<file path="src/rtl/jtag_dtm_tap.sv">
// jtag_dtm_tap: oversampled JTAG TAP with IDCODE/DTMCS/DMI/BYPASS DRs bridging DMI scans to a DM handshake
module jtag_dtm_tap #(
  parameter logic [31:0] IDCODE_VAL = 32'h1000_0001,
  parameter int ABITS = 6,
  parameter int SYNC_STG = 2
) (
  input  logic             clk,
  input  logic             rst,
  input  logic             jtag_TCK,
  input  logic             jtag_TMS,
  input  logic             jtag_TDI,
  output logic             jtag_TDO,
  output logic             dmi_req_valid,
  input  logic             dmi_req_ready,
  output logic [ABITS-1:0] dmi_req_addr,
  output logic [31:0]      dmi_req_data,
  output logic [1:0]       dmi_req_op,
  input  logic             dmi_resp_valid,
  input  logic [31:0]      dmi_resp_data,
  input  logic [1:0]       dmi_resp_op
);
  localparam int DW = ABITS + 34;
  localparam logic [DW-1:0] ONE = DW'(1);
  typedef enum logic [3:0] {
    TLR, RTI, SEL_DR, CAP_DR, SH_DR, EX1_DR, PA_DR, EX2_DR, UPD_DR,
    SEL_IR, CAP_IR, SH_IR, EX1_IR, PA_IR, EX2_IR, UPD_IR
  } tap_e;
  tap_e state, nxt;
  logic [SYNC_STG-1:0] tck_s, tms_s, tdi_s;
  logic tck_q, tck_rise, tck_fall, tms, tdi, shifting;
  logic is_idc, is_dtm, is_dmi, busy, accepted, resp_ok;
  logic [4:0] ir;
  logic [5:0] len;
  logic [1:0] dmistat;
  logic [ABITS-1:0] last_addr;
  logic [31:0] last_rdata, dtm_cap;
  logic [DW-1:0] shreg, sh_nxt, cap, top;
  always_ff @(posedge clk) begin
    if (rst) begin
      tck_s <= '0;
      tms_s <= '0;
      tdi_s <= '0;
      tck_q <= 1'b0;
    end else begin
      tck_s <= {tck_s[SYNC_STG-2:0], jtag_TCK};
      tms_s <= {tms_s[SYNC_STG-2:0], jtag_TMS};
      tdi_s <= {tdi_s[SYNC_STG-2:0], jtag_TDI};
      tck_q <= tck_s[SYNC_STG-1];
    end
  end
  assign tck_rise = tck_s[SYNC_STG-1] & ~tck_q;
  assign tck_fall = ~tck_s[SYNC_STG-1] & tck_q;
  assign tms = tms_s[SYNC_STG-1];
  assign tdi = tdi_s[SYNC_STG-1];
  assign is_idc = ir == 5'h01;
  assign is_dtm = ir == 5'h10;
  assign is_dmi = ir == 5'h11;
  assign shifting = state == SH_IR || state == SH_DR;
  assign len = state == SH_IR ? 6'd5 : is_dmi ? 6'(DW) : (is_idc || is_dtm) ? 6'd32 : 6'd1;
  // TDI enters at the top of the active length; bits above it are don't-care
  assign top = ONE << (len - 6'd1);
  assign sh_nxt = ((shreg >> 1) & ~top) | (tdi ? top : '0);
  assign dtm_cap = {14'b0, 3'b0, 3'd1, dmistat, 6'(ABITS), 4'd1};
  assign cap = is_dmi ? {last_addr, last_rdata, busy ? 2'd3 : dmistat} :
               is_idc ? DW'(IDCODE_VAL) : is_dtm ? DW'(dtm_cap) : '0;
  assign resp_ok = busy & dmi_resp_valid & (accepted | (dmi_req_valid & dmi_req_ready));
  always_comb begin
    nxt = state;
    case (state)
      TLR:    nxt = tms ? TLR : RTI;
      RTI:    nxt = tms ? SEL_DR : RTI;
      SEL_DR: nxt = tms ? SEL_IR : CAP_DR;
      CAP_DR: nxt = tms ? EX1_DR : SH_DR;
      SH_DR:  nxt = tms ? EX1_DR : SH_DR;
      EX1_DR: nxt = tms ? UPD_DR : PA_DR;
      PA_DR:  nxt = tms ? EX2_DR : PA_DR;
      EX2_DR: nxt = tms ? UPD_DR : SH_DR;
      UPD_DR: nxt = tms ? SEL_DR : RTI;
      SEL_IR: nxt = tms ? TLR : CAP_IR;
      CAP_IR: nxt = tms ? EX1_IR : SH_IR;
      SH_IR:  nxt = tms ? EX1_IR : SH_IR;
      EX1_IR: nxt = tms ? UPD_IR : PA_IR;
      PA_IR:  nxt = tms ? EX2_IR : PA_IR;
      EX2_IR: nxt = tms ? UPD_IR : SH_IR;
      UPD_IR: nxt = tms ? SEL_DR : RTI;
      default: nxt = TLR;
    endcase
  end
  always_ff @(posedge clk) begin
    if (rst) begin
      state <= TLR;
      ir <= 5'h01;
      shreg <= '0;
      jtag_TDO <= 1'b0;
      busy <= 1'b0;
      accepted <= 1'b0;
      dmistat <= 2'd0;
      last_addr <= '0;
      last_rdata <= '0;
      dmi_req_valid <= 1'b0;
      dmi_req_addr <= '0;
      dmi_req_data <= '0;
      dmi_req_op <= 2'd0;
    end else begin
      if (tck_rise) begin
        state <= nxt;
        shreg <= state == CAP_IR ? ONE : state == CAP_DR ? cap : shifting ? sh_nxt : shreg;
      end
      if (tck_fall) jtag_TDO <= shifting & shreg[0];
      if (tck_fall && state == UPD_IR) ir <= shreg[4:0];
      if (dmi_req_valid && dmi_req_ready) begin
        dmi_req_valid <= 1'b0;
        accepted <= 1'b1;
      end
      if (resp_ok) begin
        last_rdata <= dmi_resp_data;
        dmistat <= dmi_resp_op == 2'd2 ? 2'd2 : dmistat;
        busy <= 1'b0;
        accepted <= 1'b0;
      end
      // Update actions happen on the falling TCK edge inside Update-DR
      if (tck_fall && state == UPD_DR && is_dmi) begin
        if (busy) dmistat <= 2'd3;
        else if ((shreg[1:0] == 2'd1 || shreg[1:0] == 2'd2) && dmistat == 2'd0) begin
          dmi_req_addr <= shreg[DW-1:34];
          dmi_req_data <= shreg[33:2];
          dmi_req_op <= shreg[1:0];
          last_addr <= shreg[DW-1:34];
          dmi_req_valid <= 1'b1;
          busy <= 1'b1;
          accepted <= 1'b0;
        end
      end
      if (tck_fall && state == UPD_DR && is_dtm) begin
        if (shreg[16] || shreg[17]) dmistat <= 2'd0;
        if (shreg[17]) begin
          busy <= 1'b0;
          accepted <= 1'b0;
          dmi_req_valid <= 1'b0;
        end
      end
      if (state == TLR) begin
        ir <= 5'h01;
        busy <= 1'b0;
        accepted <= 1'b0;
        dmistat <= 2'd0;
        dmi_req_valid <= 1'b0;
      end
    end
  end
endmodule

</file>
<file path="config.mk">
export PLATFORM = ihp-sg13g2
export DESIGN_NAME = jtag_dtm_tap
export DESIGN_NICKNAME = d
export VERILOG_FILES = /design/src/rtl/jtag_dtm_tap.sv
export SDC_FILE = /design/constraint.sdc
export NUM_CORES = 1
export LEC_CHECK = 0
export ABC_AREA = 1
export BUFFER_PORTS_ARGS = -buffer_cell sg13g2_buf_2
export CORE_MARGIN = 18
export CORE_UTILIZATION = 25
export DETAILED_ROUTE_END_ITERATION = 6
export HOLD_SLACK_MARGIN = 0.1
export PLACE_DENSITY = 0.5
export SYNTH_ARGS = -nofsm -noshare
export SYNTH_HDL_FRONTEND = slang
export SYNTH_SLANG_ARGS = --single-unit
</file>
<file path="constraint.sdc">
create_clock -name clk -period 1.7 [get_ports clk]
set_clock_uncertainty 0.2 [all_clocks]
set_input_delay 0.085 -clock clk [delete_from_list [all_inputs] [get_ports clk]]
set_output_delay 0.085 -clock clk [all_outputs]
set_load 0.02 [all_outputs]
</file>
==> summary.md, run 1 <==
| Metric | Value |
|---|---|
| Worst-skew pair later-pin latency | 370 ps |
| Core box area | 0.0455 mm2 |
| Static Leak | 1.88 uW |
| FF-to-FF setup slack | 90 ps |
| Worst hold path class | reg2reg |
| Clock Sinks | 134 |
| DRC Markers | 0 |
| Standard-cell row count | 56 |
| Worst setup EP type | flip-flop |
| Worst slew pin tran | 253 ps |
| WHS Endpoint | dmi_req_data[26] |
| Initial core utilization | 0.255 |
| Final setup viols | 0 |
| Chip width | 252 um |
| Cell Area, Synth | 0.0116 mm2 |
| First-pass GRT wire length | 39.6 mm |
| Seq pwr share | 0.501 |
| Number of global-route vias before repair | 6264 |
| RR Endpoint | shreg[29] |
| Worst setup SP type | flip-flop |
| Crit path DAT | 1650 ps |
| Worst Hold Depth | 2 |
| Syn Inst Count | 708 |
| Failing checks | fanout limit |
| Maxcap violations | 0 |
| Hold wc startpoint | dmi_req_data[26] |
| Cell Pwr Density | 501 mW/mm2 |
| Top_reg_cell synth | dfrbpq_1 |
| Netlist cell types | 31 |
| Pint | 7250 uW |
| Pins over their fanout limit | 1 |
| Final Non-Filler Cells | 1137 |
| Final Slew Violations | 0 |
| Worst-path clk slew | 30 ps |
| DR iter-0 viols | 182 |
| Clk buf depth | 3 |
| Status | complete, but fails checks |
| Pre-antenna DRT Iters | 4 |
| Synth Warn # | 1 |
| H-tree depth | 5 |
| Sw power | 1330 uW |
| Die Height | 252 um |
| Sw frac | 0.155 |
| Minimum clock period | 1610 ps |
| Max Clock Freq | 0.621 GHz |
| Worst r2r src | state[1] |
| Placed cells | 967 |
| Worst slew margin | 0.899 |
| Port Buf Inserts | 82 |
| Initial antenna violation count | 0 |
| Max FO, Critical Path | 8 |
| Final layout net count | 1174 |
| Area grow syn2layout | 47.5% |
| Hold Vio Cnt, Final | 0 |
| Ant. Diodes | 0 |
| Routed len/inst | 22.4 um |
| Routed wire length | 25.5 mm |
| Hold slack | 90.6 ps |
| Fin util | 0.376 |
| IO Pins | 83 |
| Overflow after GRT | 0 |
| Combinational power share | 0.037 |
| Vias per std cell | 5.12 |
| Part of the power in the clock network | 0.463 |
| Most frequent cells in the layout | dfrbpq_1, tiehi, o21ai_1 |
| Sequential share of the synthesized area | 0.565 |
| Via Count | 5822 |
| Well tap count | 0 |
| Critical Path RT | 1740 ps |
| Root Buffer Master | buf_8 |
| TritonCTS clock tree | built |
| Avg Inst Size Synth | 16.4 um2 |
| Setup total negative slack | 0 ps |
| Placer Congestion | 0.475 |
| Post-DRT Antenna Nets | 0 |
| Tcrit/Tclk final | 0.948 |
| #FFs+latches synth | 134 |
| Unrepaired setup endpoints after global routing | false |
| CTS Buf Count | 49 |
| Share of cells above drive strength 1 | 0.182 |
| GRT Resource Usage Total | 0.0547 |
| Crit path kind | reg2reg |
| Detailed placement HPWL | 19.3 mm |
| Worst VDD drop | 14400 uV |
| Largest net degree at the start of global routing | 17 |
| Worst r2r path cells | 12 |
| DIE AREA | 0.0633 mm2 |
## cell usage after synthesis (all sizes together), types with 5 or more instances
master	count	area share
a21oi	131	0.11
a22oi	28	0.026
buf	49	0.044
dfrbpq	134	0.57
inv	103	0.050
nand2	37	0.025
nand2b	5	0.0039
nand3	36	0.028
nor2	31	0.022
nor2b	11	0.0089
nor3	8	0.0062
o21ai	121	0.094
## critical path, cell delays in order (launching register included)
cell and delay (ps):
dfrbpq_1 270, nand2_2 110, inv_2 50, nand2_2 60, nand2_2 50, nor2_1 30
nor2_1 100, buf_8 120, buf_8 70, buf_1 130, buf_1 100, nand3_1 120
a21oi_2 90
## worst max-delay path by stage
stage	start	end	slack [ps]
global placement	ir[1]	shreg[17]	60
global route	rst	last_rdata[3]	7
finish	state[1]	shreg[29]	90
CTS	state[2]	dmi_req_data[21]	30
floorplan	state[1]	shreg[16]	390
detailed placement	state[3]	dmi_req_data[21]	50
## metal layers
metal,routed length [um],GRT usage,up-vias
Metal1,-,-,3230
Metal2,13000,0.125,2540
Metal3,12300,0.0967,52
Metal4,185,0,0
Metal5,0,0,-
## sequential cells by signal, indices dropped and copies added, names as in the netlist, 2 cells and up
register      cells
tck_s             2
tms_s             2
last_addr         6
shreg            40
dmi_req_data     32
dmistat           2
tdi_s             2
dmi_req_op        2
ir                5
state             4
last_rdata       32
## cell families after synthesis
family / after synthesis / synth area share
AO/OA/AOI/OAI: 283 / 0.235
XOR/XNOR: 1 / 0.00125
buffers and inverters: 152 / 0.0940
flip-flops: 134 / 0.565
other: 1 / 0.000625
AND/OR/NAND/NOR: 137 / 0.104
## cell type report
class	instances	area [um2]
timing repair buffer	290	3510
inverter	103	584
tie	134	973
fill	2950	28400
clock inverter	6	32.7
multi-input combinational	421	3970
sequential	134	6560
clock buffer	49	1500
## power by group through the flow
stage               Combinational [uW]  Sequential (uW)  Clock, uW
floorplan                          130             4330          0
global placement                   197             4330          0
detailed placement                 197             4330          0
CTS                                312             4300       4020
global route                       351             4300       4210
finish                             315             4300       3970
## what timing repair did
item                       CTS  global route
setup endpoints to repair    0            50
hold endpoints to repair    81             0
hold buffers               111             0
resized for setup            0             5
setup buffers                0             4
## metrics by stage
step | total power (uW) | worst slack (ps) | area (um2)
after CTS | 8630 | 32.9 | 17100
after global routing | 8860 | 7.26 | 17100
final | 8580 | 89.2 | 17100
after floorplan | 4460 | 393 | 12600
after global placement | 4530 | 64.2 | 13700
after detailed placement | 4530 | 45.6 | 13700
No activity file was read; power rests on OpenSTA's default activity.
==> run 2: changes to the inputs <==
Settings changed: CELL_PAD_IN_SITES_DETAIL_PLACEMENT set to 1, CELL_PAD_IN_SITES_GLOBAL_PLACEMENT set to 2, PLACE_DENSITY 0.5 to 0.65.
==> run 2 against run 1 <==
Worst setup slack gained 6.6 ps; clock power is essentially flat; cell count increased by 0.53%; maximum frequency is 0.41% higher; the run still ends with fanout limit unresolved; total power hardly changed.
==> summary.md, run 2 (same netlist as run 1, synthesis figures left out) <==
| Metric | Value |
|---|---|
| Status | complete, but fails checks |
| Failing checks | fanout limit |
| Vias per std cell | 5.16 |
| Worst VDD drop | 9800 uV |
| Max FO, Critical Path | 8 |
| Grt Metal2 use | 0.137 |
| Largest net degree at the start of global routing | 17 |
| Root Buffer Master | buf_8 |
| Cell Pwr Density | 499 mW/mm2 |
| Most frequent cells in the layout | dfrbpq_1, tiehi, o21ai_1 |
| GRT Resource Usage Total | 0.0586 |
| IO Pins | 83 |
| CP dominant cell by count | buf_1 |
| Final layout net count | 1180 |
| Clock Sinks | 134 |
| Crit path kind | reg2reg |
| Core box area | 0.0455 mm2 |
| Routed wire length | 27.2 mm |
| First-pass GRT wire length | 42.6 mm |
| Via Count | 5897 |
| RR Endpoint | last_rdata[4] |
| CP cell instances | a21o_1 > and2_2 > buf_1 > inv_1 > buf_1 > o21ai_1 > a21oi_1 > dlygate4sd3_1 |
| Largest stage delay, worst path | 380 ps |
| Worst r2r path cells | 8 |
| Setup total negative slack | 0 ps |
| Standard-cell row count | 56 |
| Final setup viols | 0 |
| CTS Buf Count | 49 |
| Biggest register | shreg |
| Grt peak-use layer | Metal2 |
| Crit path max-delay family | buffers and inverters |
| Area grow syn2layout | 48.1% |
| Critical Path RT | 1760 ps |
| Max reg flops | 40 |
| Metal3 Resource Use GR | 0.101 |
| Worst slew margin | 0.895 |
| Crit-path slowest cell | dlygate4sd3_1 |
| Hold slack | 90.4 ps |
| Initial core utilization | 0.255 |
| Worst slew pin tran | 263 ps |
| Die Height | 252 um |
| DR iter-0 viols | 226 |
| Worst-skew pair later-pin latency | 380 ps |
| End of the critical path | last_rdata[4] |
| Chip width | 252 um |
| Final Slew Violations | 0 |
| TritonCTS clock tree | built |
| Overflow after GRT | 0 |
| Detailed placement HPWL | 20.8 mm |
| Tcrit/Tclk final | 0.944 |
| Pre-CTS setup slack | 92.3 ps |
| DIE AREA | 0.0633 mm2 |
| Placer Congestion | 0.472 |
| Crit path DAT | 1670 ps |
| Maxcap violations | 0 |
| Share of cells above drive strength 1 | 0.182 |
| Pre-antenna DRT Iters | 4 |
| Minimum clock period | 1600 ps |
| Number of global-route vias before repair | 6529 |
| Ant. Diodes | 0 |
| Port Buf Inserts | 82 |
| Worst hold path class | reg2reg |
| Worst setup path startpoint | dmi_req_valid |
| CP bufs+invs | 4 |
| Max Clock Freq | 0.623 GHz |
| FF-to-FF setup slack | 100 ps |
| Routed len/inst | 23.8 um |
| Pins over their fanout limit | 1 |
| Crit path depth | 8 |
| Well tap count | 0 |
| Worst r2r src | dmi_req_valid |
| GR Util Metal4 | 0 |
| Worst-path clk slew | 20 ps |
| Static Leak | 1.79 uW |
| Clk buf depth | 3 |
| Worst setup SP type | flip-flop |
| Final Worst Setup Slack | 95.8 ps |
| Initial antenna violation count | 0 |
| Post-DRT Antenna Nets | 0 |
| H-tree depth | 5 |
| Worst setup EP type | flip-flop |
| Unrepaired setup endpoints after global routing | false |
| DRC Markers | 0 |
| Hold Vio Cnt, Final | 0 |
| Top flop regs | shreg: 40 flops, dmi_req_data: 32 flops, last_rdata: 32 flops |
[run 2: tightest hold or removal path: cells and delay by family (launching register included)]
kind                   cells  cell delay, ps
buffers and inverters      1              30
flip-flops                 1             180
AO/OA/AOI/OAI              1              50
[run 2: worst min path at each step]
stage	startpoint	to	slack [ps]	depth (start not counted)
after floorplan	jtag_TCK	tck_s[0]	-20	1
after global placement	jtag_TCK	tck_s[0]	40	2
after detailed placement	jtag_TCK	tck_s[0]	50	2
after CTS	dmi_req_data[15]	dmi_req_data[15]	100	2
after global routing	dmi_req_data[15]	dmi_req_data[15]	110	2
final	dmi_req_data[26]	dmi_req_data[26]	90	2
[run 2: cell type report]
cell class	count	area (um2)
Fill cell	3242	28300
Tie cell	134	973
Timing Repair Buffer	296	3580
Sequential cell	134	6560
Clock buffer	49	1500
Inverter	103	584
Multi-Input combinational cell	421	3960
Clock inverter	6	32.7
[run 2: where the power goes]
part / internal (uW) / switching, uW
logic: 168 / 150
registers: 4290 / 9.82
clock network: 2800 / 1170
total: 7250 / 1330
[run 2: metrics by stage]
step	cell area, um2	instances	util	total power, uW
6_report	17200	1143	0.378	8580
3_3_place_gp	13700	965	0.301	4530
2_1_floorplan	12600	841	-	4460
4_1_cts	17100	1132	0.375	8640
5_1_grt	17200	1143	0.378	8860
3_5_place_dp	13700	965	0.301	4530
[run 2: repair_timing]
| item | in CTS | in global routing |
|---|---|---|
| resized for setup | 0 | 5 |
| setup buffers | 0 | 10 |
| endpoints found under the hold margin | 88 | 3 |
| hold buffers | 112 | 3 |
| setup endpoints to repair | 0 | 11 |
[run 2: layer usage]
| layer | vias up | routed length [um] |
|---|---|---|
| Metal5 | - | 0 |
| Metal4 | 0 | 134 |
| Metal3 | 36 | 12800 |
| Metal2 | 2621 | 14200 |
| Metal1 | 3240 | - |
